--- config.mk ---
export PLATFORM = asap7
export DESIGN_NAME = seq_divider
export DESIGN_NICKNAME = d
export VERILOG_FILES = /design/src/rtl/seq_divider.sv
export SDC_FILE = /design/constraint.sdc
export NUM_CORES = 1
export LEC_CHECK = 0
export ABC_AREA = 1
export BUFFER_PORTS_ARGS = -buffer_cell BUFx2_ASAP7_75t_R
export CAP_MARGIN = 20
export CORE_ASPECT_RATIO = 0.9
export CORE_MARGIN = 1.5
export CORE_UTILIZATION = 35
export CORNER = TC
export DETAILED_ROUTE_END_ITERATION = 16
export PLACE_DENSITY = 0.63
export SLEW_MARGIN = 10
export SYNTH_ARGS = -nofsm -noshare
export SYNTH_HDL_FRONTEND = slang
export SYNTH_SLANG_ARGS = --single-unit
--- constraint.sdc ---
# times in ps, capacitances in fF
create_clock -name clk -period 370 [get_ports clk]
set_input_delay 18.5 -clock clk [delete_from_list [all_inputs] [get_ports clk]]
set_output_delay 18.5 -clock clk [all_outputs]
set_load 0.5 [all_outputs]
--- src/rtl/seq_divider.sv ---
// Multi-cycle unsigned restoring divider, one quotient bit per clock, MSB first.
// Results are registered at the DONE transition and the done pulse follows one cycle later.
`timescale 1ns/1ps
module seq_divider #(
    parameter int DW_N = 16,
    parameter int DW_D = 8
) (
    input  logic            clk,
    input  logic            rst,
    input  logic            start,
    input  logic [DW_N-1:0] dividend,
    input  logic [DW_D-1:0] divisor,
    output logic            ready,
    output logic            done,
    output logic [DW_N-1:0] quotient,
    output logic [DW_D-1:0] remainder,
    output logic            div_zero
);
    localparam int CW = $clog2(DW_N);

    typedef enum logic [1:0] {IDLE, BUSY, DONE} state_t;

    state_t          state_q, state_d;
    logic [DW_N-1:0] dvd_q, dvd_d, quo_q, quo_d;
    logic [DW_D-1:0] dvs_q, dvs_d, pr_q, pr_d, rem_q, rem_d;
    logic [CW-1:0]   cnt_q, cnt_d;
    logic            dz_q, dz_d, done_q;
    logic [DW_D:0]   pr_sh;
    logic [DW_D-1:0] pr_sub;
    logic            q_bit;
    logic [DW_N-1:0] dvd_nx;

    // The stored remainder is always < divisor, so after the subtract the
    // result fits in DW_D bits and the subtract can be done modulo 2^DW_D.
    always_comb begin
        pr_sh  = {pr_q, dvd_q[DW_N-1]};
        q_bit  = pr_sh[DW_D] | (pr_sh[DW_D-1:0] >= dvs_q);
        pr_sub = pr_sh[DW_D-1:0] - dvs_q;
        dvd_nx = {dvd_q[DW_N-2:0], q_bit};
    end

    always_comb begin
        state_d = state_q;
        dvd_d   = dvd_q;
        dvs_d   = dvs_q;
        pr_d    = pr_q;
        cnt_d   = cnt_q;
        quo_d   = quo_q;
        rem_d   = rem_q;
        dz_d    = dz_q;
        case (state_q)
            IDLE: begin
                if (start) begin
                    dvd_d = dividend;
                    dvs_d = divisor;
                    pr_d  = '0;
                    cnt_d = '0;
                    if (divisor != '0) begin
                        state_d = BUSY;
                        dz_d    = 1'b0;
                    end else begin
                        state_d = DONE;
                        quo_d   = '1;
                        rem_d   = dividend[DW_D-1:0];
                        dz_d    = 1'b1;
                    end
                end
            end
            BUSY: begin
                // dvd_q shifts dividend bits out the top and quotient bits in the bottom
                dvd_d = dvd_nx;
                pr_d  = q_bit ? pr_sub : pr_sh[DW_D-1:0];
                cnt_d = cnt_q + CW'(1);
                if (cnt_q == CW'(DW_N-1)) begin
                    state_d = DONE;
                    quo_d   = dvd_nx;
                    rem_d   = q_bit ? pr_sub : pr_sh[DW_D-1:0];
                end
            end
            DONE:    state_d = IDLE;
            default: state_d = IDLE;
        endcase
    end

    always_ff @(posedge clk or posedge rst) begin
        if (rst) begin
            state_q <= IDLE;
            dvd_q   <= '0;
            dvs_q   <= '0;
            pr_q    <= '0;
            cnt_q   <= '0;
            quo_q   <= '0;
            rem_q   <= '0;
            dz_q    <= 1'b0;
            done_q  <= 1'b0;
        end else begin
            state_q <= state_d;
            dvd_q   <= dvd_d;
            dvs_q   <= dvs_d;
            pr_q    <= pr_d;
            cnt_q   <= cnt_d;
            quo_q   <= quo_d;
            rem_q   <= rem_d;
            dz_q    <= dz_d;
            done_q  <= (state_q == DONE);
        end
    end

    assign ready     = (state_q == IDLE);
    assign done      = done_q;
    assign quotient  = quo_q;
    assign remainder = rem_q;
    assign div_zero  = dz_q;
endmodule

==> flow_metrics.env <==
export IMPL_insertion_delay_ps=62
export IMPL_h_tree_depth=3
export IMPL_via_count=3954
export IMPL_mostFrequentLayoutCell="BUFx2"
export IMPL_synth_xor_xnor_area_share=0.0411
export IMPL_antennaDiodeCount=0
export IMPL_power_density_mw_per_mm2=21400
export IMPL_ant_nets=0
export IMPL_status="finished, final reports clean"
export IMPL_setup_violations_final=0
export IMPL_layout_worst_path_cycle_share=0.953
export IMPL_grt_ovfl_total=0
export IMPL_cp_arrival_ps=396
export IMPL_synth_seq_cells=64
export IMPL_syn_inst=409
export IMPL_die_x_um=16.2
export IMPL_nets=590
export IMPL_startpoint_type="flip-flop"
export IMPL_grt_pass1_vias=3544
export IMPL_totalWireLength_um=1130
export IMPL_synth_cell_types=28
export IMPL_numCtsBuffers=9
export IMPL_grt_use_total=0.0588
export IMPL_path_class="reg -> reg"
export IMPL_grt_setup_unrepaired="no"
export IMPL_yosys_top_cells_area="DFFASRHQNx1 44%, NOR2x1 7.7%, AO21x1 6.9%"
export IMPL_relSlewSlack=0.547
export IMPL_routed_via_density=6.07
export IMPL_worstMarginPinSlew_ps=145
export IMPL_portBuffers=53
export IMPL_route_detailed_drc=0
export IMPL_drv_slew=0
export IMPL_synth_top_cell_area_share=0.444
export IMPL_synth_area_leader_cell="DFFASRHQNx1"
export IMPL_cts_sinks=64
export IMPL_yosys_area_share_simple=0.227
export IMPL_dr_pass1_iters=4
export IMPL_clk_pin_slew_worst_paths_ps=20
export IMPL_endpoint_kind="flip-flop"
export IMPL_synth_compound_area_frac=0.196
export IMPL_crit_fanout=25
export IMPL_reg2reg_depth=9
export IMPL_synth_area_um2=54.6
export IMPL_grt_max_degree=37
export IMPL_fmaxAchievable_mhz=2840
export IMPL_cts_root_buffer="BUFx4"
export IMPL_worst_clock_skew_ps=4.08
export IMPL_wire_per_inst_um=1.74
export IMPL_register_area_um2=24.3
export IMPL_synth_avg_cell_area_um2=0.134
export IMPL_grt_pass1_wl_um=1820
export IMPL_drive_gt1_frac=0.299
export IMPL_die_area_um2=240
export IMPL_layout_common_cells="80 x BUFx2, 71 x INVx1, 64 x DFFASRHQNx1, 64 x TIEHIx1, 48 x NOR2x1"
export IMPL_postCtsResizedCells=0
export IMPL_hold_violations=0
export IMPL_dp_hpwl_um=848
export IMPL_core_um2=152
export IMPL_multi_input_area_um2=25.6
export IMPL_min_period_ps=353
export IMPL_ir_drop_mv=6.25
export IMPL_leakage_nw=42.8
export IMPL_synth_comb_area_leader="simple AND/OR/NAND/NOR gates"
export IMPL_clockBufferDepth=2
export IMPL_hold_class="in -> async"
export IMPL_p_total_w=0.00145
export IMPL_gp_congestion=0.527
export IMPL_fillCellCount=802
export IMPL_cts_tree="done"
export IMPL_row_count=43
export IMPL_die_height_um=14.9
export IMPL_ios=54
export IMPL_synth_adder_area_share=0.00374
export IMPL_cap_viol_max_count=0
export IMPL_tns_ps=0
export IMPL_required_ps=413
export IMPL_start_util=0.359
export IMPL_yosysWarnings=1
export IMPL_area_growth_pct=23.5
export IMPL_synth_seq_area_share=0.444
export IMPL_drtIter0Drc=72
-- Yosys cell counts, drive strengths merged --
cell type / number
INV: 77
DFFASRHQN: 64
NOR2: 51
AO21: 43
NAND2: 36
AOI21: 25
AND2: 19
BUF: 16
OAI21: 14
AND3: 12
XOR2: 10
OA21: 9
OR3: 9
OA211: 8
XNOR2: 4
NAND3: 3
NOR3: 3
AO32: 2
AOI22: 2
FA: 1
TIEHI: 1
-- cell type report --
cell class | instances | area share
clock buffer | 14 | 0.0236
inverter | 77 | 0.0512
multi-input combinational | 251 | 0.379
sequential | 64 | 0.360
tap | 86 | 0.0372
tie | 64 | 0.0415
timing repair buffer | 95 | 0.108
-- sequential cells by signal, summed over array words and instances, names as in the netlist --
signal / cells
quotient: 16
cnt_q: 4
pr_q: 8
dvd_q: 16
remainder: 8
dvs_q: 8
state_q: 2
div_zero: 1
done: 1
-- worst paths after layout --
| path | startpoint | endpoint | slack (ps) |
|---|---|---|---|
| setup / recovery | cnt_q[0] | remainder[3] | 17 |
| hold / removal | rst | quotient[7] | 1 |
| setup reg to reg | cnt_q[0] | remainder[3] | 17 |
| hold reg to reg | dvd_q[0] | dvd_q[0] | 58 |
| max in group asynchronous | rst | pr_q[3] | 268 |
| min in group clk | dividend[3] | remainder[3] | 3 |
-- metrics by stage --
stage / setup slack (ps) / instance area [um^2] / hold WS, ps / utilization / std cells
floorplan: 32.9 / 57.4 / 26.4 / - / 472
global placement: 12.4 / 63.0 / 45.0 / 0.414 / 601
detailed placement: 6.44 / 63.0 / 45.3 / 0.414 / 601
CTS: 3.90 / 66.1 / 0.0153 / 0.434 / 636
global route: 0.374 / 67.5 / 0.109 / 0.443 / 651
finish: 17.3 / 67.5 / 1.35 / 0.443 / 651
-- where the power goes --
group | total (W) | switching (W) | internal, W
registers | 0.000425 | 0.0000747 | 0.000350
logic | 0.000878 | 0.000477 | 0.000401
clock network | 0.000144 | 0.0000682 | 0.0000758
-- per-layer routing --
| metal | global-route usage | wire length (um) | share of wire |
|---|---|---|---|
| M2 | 0.137 | 467 | 0.41 |
| M3 | 0.113 | 543 | 0.48 |
| M4 | 0.0183 | 87 | 0.077 |
| M5 | 0.0194 | 36 | 0.032 |
| M6 | 0 | 0 | 0 |
| M7 | 0 | 0 | 0 |
-- worst max-delay path, stage by stage (launching register included) --
cell	delay, ps
DFFASRHQNx1	74
NOR2x1	23
AND2x2	26
INVx1	12
OAI21x1	15
AND2x4	30
AND2x4	35
INVx2	62
NOR2x1	30
AOI21x1	16
-- cell families (layout without fill, tap and decap cells) --
family                   Yosys count  after routing
AO/OA/AOI/OAI                    103            103
XOR/XNOR                          14             14
adder cells (fa/ha/maj)            1              1
buffers and inverters             93            186
flip-flops                        64             64
other                              1             64
AND/OR/NAND/NOR                  133            133
-- repair_timing --
item	in CTS	in global routing
hold endpoints to repair	40	4
setup endpoints to repair	0	15
setup buffers	0	11
hold buffers	21	4
Power figures use the tool's default switching activity.
